File: src/rtl/mux16_rr_arbiter_if.sv
// Request/data/grant bundle between the requesting agents and the shared one-bit result arbiter.
// The agent side is master; the arbiter side is slave.
interface mux16_rr_arbiter_if;
  logic [15:0] req;
  logic [15:0] d;
  logic [15:0] gnt;
  logic [3:0]  sel;
  logic        busy;
  logic        out;
  logic        preempt;

  modport master (
    output req, d,
    input  gnt, sel, busy, out, preempt
  );

  modport slave (
    input  req, d,
    output gnt, sel, busy, out, preempt
  );
endinterface

File: src/rtl/mux16_rr_arbiter.sv
// Round-robin arbiter over 16 requesters driving a 16:1 one-bit mux; grant 1 cycle after request, no backpressure.
// Optional hold-timeout preemption is enabled by defining ARB_TIMEOUT_EN.
module sixteen_to_one_mux (
  input  logic [15:0] d_i,
  input  logic [3:0]  sel_i,
  output logic        y_o
);
  assign y_o = d_i[sel_i];
endmodule

module mux16_rr_arbiter #(
  parameter int HOLD_MAX = 8
) (
  input  logic               clk,
  input  logic               reset,
  mux16_rr_arbiter_if.slave  bus
);
  localparam logic [0:0] ST_IDLE  = 1'b0;
  localparam logic [0:0] ST_GRANT = 1'b1;

  logic [0:0]  state_q, state_d;
  logic [3:0]  ptr_q, ptr_d;
  logic [3:0]  sel_q, sel_d;
  logic [15:0] gnt_q, gnt_d;
  logic [4:0]  pick_res;
  logic        mux_y;
`ifdef ARB_TIMEOUT_EN
  logic [7:0]  cnt_q, cnt_d;
  logic        preempt_q, preempt_d;
`endif

  // Returns {found, index} of the first set bit of v searching p, p+1, ... mod 16.
  function automatic logic [4:0] rr_pick(input logic [15:0] v, input logic [3:0] p);
    logic [4:0] res;
    logic [3:0] k;
    res = 5'd0;
    for (int i = 15; i >= 0; i--) begin
      k = p + i[3:0];
      if (v[k]) res = {1'b1, k};
    end
    return res;
  endfunction

  always_comb begin
    state_d  = state_q;
    ptr_d    = ptr_q;
    sel_d    = sel_q;
    gnt_d    = gnt_q;
    pick_res = 5'd0;
`ifdef ARB_TIMEOUT_EN
    cnt_d     = cnt_q;
    preempt_d = 1'b0;
`endif
    case (state_q)
      ST_IDLE: begin
        if (|bus.req) begin
          pick_res = rr_pick(bus.req, ptr_q);
        end
      end
      default: begin
        if (!bus.req[sel_q]) begin
          ptr_d    = sel_q + 4'd1;
          pick_res = rr_pick(bus.req & ~gnt_q, sel_q + 4'd1);
          if (!pick_res[4]) begin
            state_d = ST_IDLE;
            sel_d   = 4'd0;
            gnt_d   = 16'd0;
          end
        end
`ifdef ARB_TIMEOUT_EN
        // Holder still requesting but out of tenure: it competes last.
        else if (cnt_q == 8'(HOLD_MAX - 1)) begin
          ptr_d     = sel_q + 4'd1;
          pick_res  = rr_pick(bus.req, sel_q + 4'd1);
          preempt_d = 1'b1;
        end else begin
          cnt_d = cnt_q + 8'd1;
        end
`endif
      end
    endcase
    if (pick_res[4]) begin
      state_d = ST_GRANT;
      sel_d   = pick_res[3:0];
      gnt_d   = 16'd1 << pick_res[3:0];
`ifdef ARB_TIMEOUT_EN
      cnt_d   = 8'd0;
`endif
    end
  end

  always_ff @(posedge clk or posedge reset) begin
    if (reset) begin
      state_q <= ST_IDLE;
      ptr_q   <= 4'd0;
      sel_q   <= 4'd0;
      gnt_q   <= 16'd0;
    end else begin
      state_q <= state_d;
      ptr_q   <= ptr_d;
      sel_q   <= sel_d;
      gnt_q   <= gnt_d;
    end
  end

`ifdef ARB_TIMEOUT_EN
  always_ff @(posedge clk or posedge reset) begin
    if (reset) begin
      cnt_q     <= 8'd0;
      preempt_q <= 1'b0;
    end else begin
      cnt_q     <= cnt_d;
      preempt_q <= preempt_d;
    end
  end
  assign bus.preempt = preempt_q;
`else
  assign bus.preempt = 1'b0;
`endif

  sixteen_to_one_mux u_mux (
    .d_i   (bus.d),
    .sel_i (sel_q),
    .y_o   (mux_y)
  );

  assign bus.gnt  = gnt_q;
  assign bus.sel  = sel_q;
  assign bus.busy = (state_q == ST_GRANT);
  assign bus.out  = (state_q == ST_GRANT) & mux_y;
endmodule

File: src/flat_wrapper.sv
// flat-port wrapper written by rule: the top's interface ports become plain ports
module mux16_rr_arbiter_flat 
#(
  parameter int HOLD_MAX = 8
)
  (clk, reset, bus_req, bus_d, bus_gnt, bus_sel, bus_busy, bus_out, bus_preempt);
  mux16_rr_arbiter_if bus_i ();
  input  logic clk;
  input  logic reset;
  input wire logic [$bits(bus_i.req)-1:0] bus_req;
  input wire logic [$bits(bus_i.d)-1:0] bus_d;
  output wire logic [$bits(bus_i.gnt)-1:0] bus_gnt;
  output wire logic [$bits(bus_i.sel)-1:0] bus_sel;
  output wire logic [$bits(bus_i.busy)-1:0] bus_busy;
  output wire logic [$bits(bus_i.out)-1:0] bus_out;
  output wire logic [$bits(bus_i.preempt)-1:0] bus_preempt;
  assign bus_i.req = bus_req;
  assign bus_i.d = bus_d;
  assign bus_gnt = bus_i.gnt;
  assign bus_sel = bus_i.sel;
  assign bus_busy = bus_i.busy;
  assign bus_out = bus_i.out;
  assign bus_preempt = bus_i.preempt;
  mux16_rr_arbiter #(.HOLD_MAX(HOLD_MAX)) u_core (.clk(clk), .reset(reset), .bus(bus_i));
endmodule
File: config.mk
export PLATFORM = asap7
export DESIGN_NAME = mux16_rr_arbiter_flat
export DESIGN_NICKNAME = d
export VERILOG_FILES = /design/src/rtl/mux16_rr_arbiter_if.sv /design/src/rtl/mux16_rr_arbiter.sv /design/src/flat_wrapper.sv
export SDC_FILE = /design/constraint.sdc
export NUM_CORES = 1
export LEC_CHECK = 0
export BUFFER_PORTS_ARGS = -buffer_cell BUFx4_ASAP7_75t_R
export CORE_ASPECT_RATIO = 0.9
export CORE_MARGIN = 0.5
export CORE_UTILIZATION = 55
export CORNER = TC
export CTS_CLUSTER_DIAMETER = 40
export CTS_CLUSTER_SIZE = 25
export DETAILED_ROUTE_END_ITERATION = 8
export GPL_ROUTABILITY_DRIVEN = 0
export PLACE_DENSITY = 0.76
export SLEW_MARGIN = 20
export SYNTH_ARGS = -nofsm -noshare
export SYNTH_HDL_FRONTEND = slang
export SYNTH_HIERARCHICAL = 1
export SYNTH_MINIMUM_KEEP_SIZE = 0
export SYNTH_SLANG_ARGS = --single-unit
File: constraint.sdc
# times in ps, capacitances in fF
create_clock -name clk -period 1290 [get_ports clk]
set_input_delay 258 -clock clk [delete_from_list [all_inputs] [get_ports clk]]
set_output_delay 258 -clock clk [all_outputs]
set_load 10 [all_outputs]
==> results of run 1 <==
[kinds of logic (layout without fill, tap and decap cells)]
family,count (synthesis),count (layout),share of synthesized area
buf+inv,121,126,0.0802
compound gates,361,361,0.438
xor+xnor,28,28,0.0461
simple gates,345,345,0.338
flops,25,25,0.0967
other cells,2,26,0.000892
[how the worst max path moves through the flow]
stage	start	to	slack, ps	cells after the start
global route	bus_d[7]	bus_out	580	7
finish	bus_d[7]	bus_out	583	7
global placement	bus_d[7]	bus_out	583	7
floorplan	bus_req[8]	u_core/bus.gnt[0]$_DFFE_PP0P_	621	14
detailed placement	bus_d[7]	bus_out	584	7
CTS	bus_d[7]	bus_out	583	7
[state kept, by name, indices dropped and copies added, names as in the netlist]
register,cells
u_core/bus.sel,4
u_core/ptr_q,4
u_core/bus.busy,1
u_core/bus.gnt,16
[metrics by stage]
stage,worst slack (ps),instance area [sq um],instances
after floorplan,621,99.1,906
after detailed placement,584,103,999
after global routing,580,103,1003
after global placement,583,103,999
after CTS,583,103,1003
final,583,103,1003
[layout make-up]
| cell class | instances | share of cell area |
|---|---|---|
| Clock buffer | 3 | 0.00297 |
| Inverter | 61 | 0.0264 |
| Tie cell | 26 | 0.0110 |
| Sequential cell | 25 | 0.0918 |
| Clock inverter | 1 | 0.00113 |
| Tap cell | 92 | 0.0260 |
| Timing Repair Buffer | 61 | 0.0595 |
| Multi-Input combinational cell | 734 | 0.781 |
[synthesized netlist by cell type (all sizes together) (3+ instances only)]
cell type / n / area [sq um]
NAND2: 94 / 8.40
OA211: 82 / 9.56
AO21: 73 / 6.40
INV: 61 / 2.71
BUF: 60 / 5.15
OA21: 57 / 5.82
OR3: 56 / 4.90
AND2: 42 / 3.67
OAI21: 32 / 3.73
AND3: 29 / 2.54
AOI21: 27 / 3.15
OR2: 26 / 2.45
DFFASRHQN: 25 / 9.48
NOR2: 25 / 2.19
OR4: 25 / 2.55
XNOR2: 25 / 4.04
OAI22: 23 / 3.35
AO32: 17 / 1.98
NAND3: 17 / 2.73
AND4: 14 / 1.43
AOI211: 10 / 1.75
AO211: 9 / 2.10
NOR3: 8 / 1.28
AO221: 5 / 0.729
OA22: 5 / 0.729
OA33: 5 / 0.729
OR5: 5 / 0.583
AND5: 4 / 0.467
AOI22: 4 / 0.583
OA31: 3 / 0.656
XOR2: 3 / 0.481
[per-layer routing]
metal / part of all wire / wire (um) / vias to the layer above / global-route usage
M1: - / - / 3339 / -
M2: 0.38 / 970 / 4883 / 0.397
M3: 0.45 / 1150 / 836 / 0.277
M4: 0.17 / 433 / 43 / 0.0400
M5: 0.0093 / 24 / 0 / 0.00801
M6: 0 / 0 / 0 / 0
M7: 0 / 0 / - / 0
==> insert_results.sql, run 1 <==
INSERT INTO impl_metrics (metric_group, metric, value, unit) VALUES
('worst_setup_path', 'timing.rr.start', 'u_core/ptr_q[3]$_DFFE_PP0P_', ''),
('global_route', 'grt_util_all_layers', '0.149', ''),
('sta', 'slew-limit-headroom', '0.302', ''),
('global_route', 'grt_start_max_net_pins', '67', ''),
('sta', 'final_hold_viol_count', '0', ''),
('finish', 'post_route_cells_drive_above_1_share', '0.366', ''),
('worst_hold_path', 'worst_hold_path.endpoint', 'u_core/bus.gnt[10]$_DFFE_PP0P_', ''),
('sta', 'timing_worst_slew_pin_value', '223', 'ps'),
('worst_hold_path', 'whs_path_depth', '1', ''),
('worst_setup_path', 'path_buf_inv', '2', ''),
('worst_setup_path', 'crit_path_slowest_cell', 'OA211x2', ''),
('worst_setup_path', 'crit_required', '1032', 'ps'),
('worst_setup_path', 'timing.critical_path.cells', 'BUFx4, NAND2x1, OA211x2, OR4x1, NAND3x1, AND2x2, BUFx4', ''),
('sta', 'setup_violations', '0', ''),
('finish', 'final_util', '0.594', ''),
('worst_setup_path', 'worst_path_top_cell_family_by_delay', 'simple AND/OR/NAND/NOR gates', ''),
('drt', 'firstDrtPassIters', '4', ''),
('status', 'outcome', 'finished, final reports clean', ''),
('floorplanning', 'std_cell_rows', '46', ''),
('worst_setup_path', 'r2r_end', 'u_core/bus.gnt[12]$_DFFE_PP0P_', ''),
('clock_network', 'htreeDepth', '1', ''),
('clock_network', 'post-cts-setup-buffers', '0', ''),
('synth', 'synth-seq-cells', '25', ''),
('floorplanning', 'i_o_pin_total', '57', ''),
('global_route', 'grt-ovfl-total', '0', ''),
('clock_network', 'clkLatencyLatePin', '56', 'ps'),
('clock_network', 'ctsRootBufferMaster', 'BUFx4', ''),
('sta', 'layout_worst_path_cycle_share', '0.548', ''),
('finish', 'multi_input_area', '80.6', 'sq um'),
('floorplanning', 'die_area', '206', 'sq um'),
('clock_network', 'cts_tree', 'done', ''),
('clock_network', 'cts-root-to-sink-buffers', '2', ''),
('floorplanning', 'design.core.area', '174', 'sq um'),
('synth', 'synth-seq-area-share', '0.0967', ''),
('drt', 'detail_route.drc_violations', '0', ''),
('synth', 'post_synth_inst_count', '882', ''),
('synth', 'synth.avg_cell_area', '0.111', 'sq um'),
('clock_network', 'holdBufCountCts', '0', ''),
('drt', 'antenna_left', '0', ''),
('worst_hold_path', 'worstHoldPathType', 'flip-flop to flip-flop', ''),
('clock_network', 'cts.sinks', '25', ''),
('sta', 'rsz0062_at_grt', 'no', ''),
('sta', 'timing.final.max_slew_violations', '0', ''),
('worst_setup_path', 'path_max_fanout', '1', ''),
('floorplanning', 'dieHeight', '13.7', 'um'),
('global_route', 'grt_pass1_vias', '7606', ''),
('worst_setup_path', 'worstSetupEndpointType', 'output port', ''),
('clock_network', 'clk_pin_slew', '32', 'ps'),
('worst_setup_path', 'cpMostUsedCell', 'BUFx4', ''),
('worst_setup_path', 'worstRegToRegCells', '12', ''),
('finish', 'layout.cells.most_common', 'NAND2x1', ''),
('synth', 'netlist_area', '98.0', 'sq um'),
('placement', 'io_buffer_count', '55', ''),
('worst_setup_path', 'arrival', '449', 'ps'),
('drt', 'avgViaCountPerCell', '9.07', ''),
('sta', 'setup_tns', '0', 'ps'),
('worst_hold_path', 'timing.hold.worst.start', 'u_core/bus.gnt[10]$_DFFE_PP0P_', ''),
('synth', 'post_synth_top_flop', 'DFFASRHQNx1', ''),
('finish', 'nFillCells', '1000', ''),
('worst_setup_path', 'cpPeakStageDelay', '43', 'ps'),
('flow_run', 'max_cap_violations', '0', ''),
('finish', 'final_cell_mix', 'NAND2x1 (91), OA211x2 (82), AO21x1 (72)', ''),
('drt', 'num_vias', '9101', ''),
('sta', 'layout_min_cycle_time', '707', 'ps'),
('drt', 'detailedRoute.firstIterationViolations', '254', ''),
('drt', 'total_detailed_routing_wirelength', '2580', 'um'),
('finish', 'nNetsFinal', '946', ''),
('worst_setup_path', 'path_class', 'input pin to output port', ''),
('sta', 'worst_hold_margin', '65.9', 'ps'),
('global_route', 'wire_length_of_the_first_global_routing_pass', '3960', 'um'),
('synth', 'yosys_warnings', '34', '');
Power of run 1 is left out: the tool's default activity adds up to more than one toggle a clock period on the data nets, which glitch-free logic cannot reach.
==> run 2: changes to the inputs <==
--- a/config.mk
+++ b/config.mk
@@ -14,7 +14,7 @@
 export CTS_CLUSTER_SIZE = 25
 export DETAILED_ROUTE_END_ITERATION = 8
 export GPL_ROUTABILITY_DRIVEN = 0
-export PLACE_DENSITY = 0.76
+export PLACE_DENSITY = 0.79
 export SLEW_MARGIN = 20
 export SYNTH_ARGS = -nofsm -noshare
 export SYNTH_HDL_FRONTEND = slang
==> constraint.sdc (replaced) <==
# times in ps, capacitances in fF
create_clock -name clk -period 570 [get_ports clk]
set_input_delay 114 -clock clk [delete_from_list [all_inputs] [get_ports clk]]
set_output_delay 114 -clock clk [all_outputs]
set_load 10 [all_outputs]
==> run 2 against run 1 <==
Against the previous run: die area did not move; worst setup slack got worse by 570 ps; sequential cell count did not move; final area rose by 2.8%; largest cell class unchanged; worst hold slack improved by 0.16 ps; core utilization rose by 1.7 points; critical path depth rose by 6.
==> insert_results.sql, run 2 (synthesis gave the netlist of run 1 again) <==
INSERT INTO impl_metrics (metric_group, metric, value, unit) VALUES
('status', 'outcome', 'finished, final reports clean', ''),
('drt', 'antenna_left', '0', ''),
('clock_network', 'clkLatencyLatePin', '56', 'ps'),
('global_route', 'grt_util_all_layers', '0.154', ''),
('global_route', 'grt-ovfl-total', '0', ''),
('finish', 'flow.area_growth_from_synthesis', '8.24', '%'),
('sta', 'setup_tns', '0', 'ps'),
('drt', 'avgViaCountPerCell', '9.09', ''),
('drt', 'total_detailed_routing_wirelength', '2670', 'um'),
('worst_setup_path', 'start_kind', 'flip-flop', ''),
('clock_network', 'clk_pin_slew', '31', 'ps'),
('placement', 'dp_slack', '18.5', 'ps'),
('sta', 'setup_violations', '0', ''),
('worst_hold_path', 'worstHoldPathType', 'flip-flop to flip-flop', ''),
('placement', 'io_buffer_count', '55', ''),
('sta', 'setup_slack', '10.0', 'ps'),
('placement', 'hpwl', '2180', 'um'),
('finish', 'final_util', '0.611', ''),
('floorplanning', 'dieHeight', '13.7', 'um'),
('finish', 'ff_latch_area', '9.48', 'sq um'),
('finish', 'post_route_cells_drive_above_1_share', '0.383', ''),
('drt', 'm3RoutedLength', '1230', 'um'),
('clock_network', 'htreeDepth', '1', ''),
('worst_setup_path', 'arrival', '597', 'ps'),
('global_route', 'wire_length_of_the_first_global_routing_pass', '4040', 'um'),
('finish', 'multi_input_area', '80.6', 'sq um'),
('drt', 'wl_m2', '936', 'um'),
('floorplanning', 'die_x', '15.1', 'um'),
('sta', 'rsz0062_at_grt', 'no', ''),
('sta', 'layout_min_cycle_time', '560', 'ps'),
('drt', 'detail_route.drc_violations', '0', ''),
('floorplanning', 'std_cell_rows', '46', ''),
('clock_network', 'cts_repair_resize_count', '0', ''),
('finish', 'final_cell_mix', 'NAND2x1 (91), OA211x2 (82), AO21x1 (72)', ''),
('floorplanning', 'die_area', '206', 'sq um'),
('drt', 'firstDrtPassIters', '4', ''),
('clock_network', 'number_of_buffers_inserted_during_clock_tree_synthesis', '3', ''),
('clock_network', 'holdBufCountCts', '0', ''),
('worst_hold_path', 'whs_path_depth', '1', ''),
('worst_setup_path', 'crit_required', '607', 'ps'),
('finish', 'layout.cells.most_common', 'NAND2x1', ''),
('global_route', 'grt_start_max_net_pins', '33', ''),
('sta', 'timing.final.max_slew_violations', '0', ''),
('global_route', 'grt_pass1_vias', '7737', ''),
('worst_setup_path', 'path_max_fanout', '23', ''),
('clock_network', 'cts.sinks', '25', ''),
('sta', 'final_hold_viol_count', '0', ''),
('drt', 'm4WireLength', '476', 'um'),
('clock_network', 'cts_tree', 'done', ''),
('clock_network', 'post-cts-setup-buffers', '0', ''),
('finish', 'largest_register_ff_count', '16', ''),
('worst_setup_path', 'worstSetupEndpointType', 'flip-flop', ''),
('finish', 'antenna-diode-count', '0', ''),
('worst_setup_path', 'worstRegToRegCells', '13', ''),
('sta', 'layout_worst_path_cycle_share', '0.982', ''),
('drt', 'num_vias', '9354', ''),
('worst_setup_path', 'path_class', 'flip-flop to flip-flop', ''),
('sta', 'maximum_operating_frequency', '1790', 'MHz'),
('finish', 'nNetsFinal', '972', ''),
('floorplanning', 'initial_utilization', '0.564', ''),
('finish', 'nFillCells', '955', ''),
('sta', 'timing_worst_slew_pin_value', '222', 'ps'),
('clock_network', 'cts-root-to-sink-buffers', '2', ''),
('sta', 'slew-limit-headroom', '0.305', ''),
('clock_network', 'ctsRootBufferMaster', 'BUFx4', ''),
('flow_run', 'max_cap_violations', '0', ''),
('drt', 'drt-wirelength-per-cell', '2.59', 'um'),
('floorplanning', 'i_o_pin_total', '57', ''),
('floorplanning', 'design.core.area', '174', 'sq um'),
('drt', 'detailedRoute.firstIterationViolations', '281', ''),
('sta', 'timing.clock.skew', '3.62', 'ps');
[run 2: through the flow]
stage	std cells	cell area, sq um	hold slack, ps
finish	1029	106	66.1
global route	1029	106	67.2
CTS	1029	106	65.6
detailed placement	1025	106	67.0
global placement	1025	106	66.7
floorplan	906	99.1	61.0
[run 2: path summary, 6_finish.rpt]
check / start / end / slack [ps]
max reg2reg: u_core/bus.sel[0]$_DFFE_PP0P_ / u_core/bus.gnt[6]$_DFFE_PP0P_ / 10
min: u_core/bus.gnt[14]$_DFFE_PP0P_ / u_core/bus.gnt[14]$_DFFE_PP0P_ / 66
max: u_core/bus.sel[0]$_DFFE_PP0P_ / u_core/bus.gnt[6]$_DFFE_PP0P_ / 10
min in group asynchronous: reset / u_core/bus.gnt[4]$_DFFE_PP0P_ / 117
max in group asynchronous: reset / u_core/ptr_q[3]$_DFFE_PP0P_ / 417
min reg2reg: u_core/bus.gnt[14]$_DFFE_PP0P_ / u_core/bus.gnt[14]$_DFFE_PP0P_ / 66
[run 2: final cells by class]
type	count	share of cell area
Clock buffer	3	0.00289
Clock inverter	1	0.00110
Inverter	61	0.0257
Multi-Input combinational cell	734	0.760
Sequential cell	25	0.0893
Tap cell	92	0.0253
Tie cell	26	0.0107
Timing Repair Buffer	87	0.0853
[run 2: per-layer routing]
layer / up-vias / GRT usage / part of all wire
M1: 3392 / - / -
M2: 4957 / 0.395 / 0.35
M3: 954 / 0.296 / 0.46
M4: 51 / 0.0421 / 0.18
M5: 0 / 0.00740 / 0.0086
M6: 0 / 0 / 0
M7: - / 0 / 0
[run 2: worst max-delay path: stages, from the launching register on]
cell and delay, ps:
DFFASRHQNx1 85, BUFx3 51, XOR2x2 55, AO211x2 29, OA211x2 38, OA21x2 35, OR4x1 47, OA21x2 29
AOI221x1 16, OAI21x1 12, OA211x2 38, OA22x2 40, OR2x6 38, OAI22x1 15
Power of run 2 is left out for the same reason.
==> run 3: changes to the inputs <==
--- a/config.mk
+++ b/config.mk
@@ -6,15 +6,17 @@
 export NUM_CORES = 1
 export LEC_CHECK = 0
 export BUFFER_PORTS_ARGS = -buffer_cell BUFx4_ASAP7_75t_R
+export CELL_PAD_IN_SITES_DETAIL_PLACEMENT = 1
+export CELL_PAD_IN_SITES_GLOBAL_PLACEMENT = 2
 export CORE_ASPECT_RATIO = 0.9
 export CORE_MARGIN = 0.5
-export CORE_UTILIZATION = 55
+export CORE_UTILIZATION = 36
 export CORNER = TC
 export CTS_CLUSTER_DIAMETER = 40
 export CTS_CLUSTER_SIZE = 25
 export DETAILED_ROUTE_END_ITERATION = 8
 export GPL_ROUTABILITY_DRIVEN = 0
-export PLACE_DENSITY = 0.79
+export PLACE_DENSITY_LB_ADDON = 0.1
 export SLEW_MARGIN = 20
 export SYNTH_ARGS = -nofsm -noshare
 export SYNTH_HDL_FRONTEND = slang
==> run 3 against run 2 <==
Against the previous run: final area is 1.6% higher; worst hold slack improved by 0.63 ps; wire length is 25% higher; non-clock buffer count grew 8; final cell count rose by 2.9%; worst setup slack improved by 11 ps; register-to-register slack improved by 11 ps.
==> insert_results.sql, run 3 (synthesis gave the netlist of run 1 again) <==
INSERT INTO impl_metrics (metric_group, metric, value, unit) VALUES
('worst_setup_path', 'path_class', 'flip-flop to flip-flop', ''),
('floorplanning', 'design.core.area', '267', 'sq um'),
('sta', 'layout_min_cycle_time', '549', 'ps'),
('worst_hold_path', 'worstHoldPathType', 'flip-flop to flip-flop', ''),
('sta', 'timing_worst_slew_pin_value', '93.2', 'ps'),
('floorplanning', 'std_cell_rows', '57', ''),
('worst_setup_path', 'crit_path_slowest_cell', 'DFFASRHQNx1', ''),
('status', 'outcome', 'finished, final reports clean', ''),
('finish', 'antenna-diode-count', '0', ''),
('sta', 'slew-limit-headroom', '0.709', ''),
('floorplanning', 'initial_utilization', '0.367', ''),
('clock_network', 'number_of_buffers_inserted_during_clock_tree_synthesis', '3', ''),
('drt', 'avgViaCountPerCell', '8.94', ''),
('clock_network', 'cts-root-to-sink-buffers', '2', ''),
('finish', 'post_route_cells_drive_above_1_share', '0.389', ''),
('finish', 'layout.cells.most_common', 'NAND2x1', ''),
('global_route', 'grt-ovfl-total', '0', ''),
('global_route', 'wire_length_of_the_first_global_routing_pass', '4880', 'um'),
('sta', 'timing.final.max_slew_violations', '0', ''),
('clock_network', 'cts_tree', 'done', ''),
('worst_setup_path', 'arrival', '588', 'ps'),
('drt', 'm4WireLength', '365', 'um'),
('worst_setup_path', 'cpPeakStageDelay', '76', 'ps'),
('sta', 'setup_tns', '0', 'ps'),
('finish', 'largest_register_ff_count', '16', ''),
('clock_network', 'cts.sinks', '25', ''),
('drt', 'detail_route.drc_violations', '0', ''),
('clock_network', 'clk_pin_slew', '33', 'ps'),
('finish', 'multi_input_area', '80.6', 'sq um'),
('global_route', 'grt_util_all_layers', '0.128', ''),
('flow_run', 'max_cap_violations', '0', ''),
('worst_setup_path', 'cpMostUsedCell', 'OA211x2', ''),
('clock_network', 'post-cts-setup-buffers', '0', ''),
('drt', 'antenna_left', '0', ''),
('drt', 'detailedRoute.firstIterationViolations', '266', ''),
('placement', 'hpwl', '2740', 'um'),
('sta', 'setup_violations', '0', ''),
('floorplanning', 'die_x', '18.4', 'um'),
('worst_setup_path', 'start_kind', 'flip-flop', ''),
('worst_setup_path', 'crit_required', '609', 'ps'),
('clock_network', 'clkLatencyLatePin', '58', 'ps'),
('clock_network', 'holdBufCountCts', '0', ''),
('drt', 'drt-wirelength-per-cell', '3.15', 'um'),
('floorplanning', 'i_o_pin_total', '57', ''),
('drt', 'm3RoutedLength', '1440', 'um'),
('global_route', 'grt_start_max_net_pins', '34', ''),
('worst_setup_path', 'path_max_fanout', '33', ''),
('drt', 'num_vias', '9467', ''),
('sta', 'layout_worst_path_cycle_share', '0.963', ''),
('placement', 'io_buffer_count', '55', ''),
('finish', 'ff_latch_area', '9.48', 'sq um'),
('sta', 'final_hold_viol_count', '0', ''),
('drt', 'total_detailed_routing_wirelength', '3330', 'um'),
('finish', 'nFillCells', '1772', ''),
('drt', 'firstDrtPassIters', '4', ''),
('worst_setup_path', 'worstSetupEndpointType', 'flip-flop', ''),
('sta', 'rsz0062_at_grt', 'no', ''),
('finish', 'final_cell_mix', 'NAND2x1 (91), OA211x2 (82), AO21x1 (71)', ''),
('sta', 'timing.clock.skew', '3.95', 'ps'),
('clock_network', 'htreeDepth', '1', ''),
('finish', 'flow.area_growth_from_synthesis', '9.92', '%'),
('clock_network', 'cts_repair_resize_count', '0', ''),
('floorplanning', 'die_area', '306', 'sq um'),
('drt', 'wl_m2', '1500', 'um'),
('floorplanning', 'dieHeight', '16.7', 'um'),
('worst_setup_path', 'timing.critical_path.cells', 'BUFx6f, INVx2, BUFx3, AO32x1, OR3x1, AND4x1, OA211x2, OA211x2, OAI21x1, OA211x2, OA22x2, OR2x6, OAI22x1', ''),
('global_route', 'grt_pass1_vias', '8278', ''),
('clock_network', 'ctsRootBufferMaster', 'BUFx4', ''),
('sta', 'maximum_operating_frequency', '1820', 'MHz'),
('finish', 'nNetsFinal', '980', '');
[run 3: cell count changes in the layout (fill, tap and decap cells not counted), sizes merged]
cell,before,now
BUF,90,98
[run 3: layout make-up]
type,count,area share
clock inverters,1,0.00108
multi-input cells,734,0.748
repair buffers,95,0.0932
well taps,114,0.0308
inverters,61,0.0253
clock buffers,3,0.00284
tie cells,26,0.0106
flip-flops and latches,25,0.0879
[run 3: routing by layer]
| metal | vias up | global-route usage | part of all wire |
|---|---|---|---|
| M1 | 3409 | - | - |
| M2 | 5359 | 0.359 | 0.45 |
| M3 | 657 | 0.226 | 0.43 |
| M4 | 38 | 0.0303 | 0.11 |
| M5 | 4 | 0.00812 | 0.0081 |
| M6 | 0 | 0 | 0.0012 |
| M7 | - | 0 | 0 |
[run 3: critical path: cells and delay by family (launching register included)]
kind | cells | cell delay (ps)
compound gates | 7 | 207
simple gates | 3 | 117
buf+inv | 3 | 113
flops | 1 | 76
[run 3: worst paths after layout]
check | start | to | slack (ps) | cells past startpoint
max | u_core/bus.sel[1]$_DFFE_PP0P_ | u_core/bus.gnt[15]$_DFFE_PP0P_ | 21 | 13
min | u_core/bus.gnt[10]$_DFFE_PP0P_ | u_core/bus.gnt[10]$_DFFE_PP0P_ | 67 | 1
max reg2reg | u_core/bus.sel[1]$_DFFE_PP0P_ | u_core/bus.gnt[15]$_DFFE_PP0P_ | 21 | 13
min reg2reg | u_core/bus.gnt[10]$_DFFE_PP0P_ | u_core/bus.gnt[10]$_DFFE_PP0P_ | 67 | 1
max in group asynchronous | reset | u_core/bus.gnt[15]$_DFFE_PP0P_ | 440 | 3
min in group asynchronous | reset | u_core/bus.gnt[6]$_DFFE_PP0P_ | 71 | 2
[run 3: per-stage QoR]
| stage | cells | cell area, sq um | utilization | hold WS (ps) | setup slack, ps |
|---|---|---|---|---|---|
| 2_1_floorplan | 906 | 99.1 | - | 61.0 | 44.5 |
| 3_3_place_gp | 1053 | 107 | 0.401 | 66.6 | 13.4 |
| 3_5_place_dp | 1053 | 107 | 0.401 | 67.4 | 11.6 |
| 4_1_cts | 1057 | 107 | 0.403 | 66.3 | 21.4 |
| 5_1_grt | 1059 | 108 | 0.404 | 68.2 | 3.77 |
| 6_report | 1059 | 108 | 0.404 | 66.7 | 21.2 |
Power of run 3 is left out for the same reason.
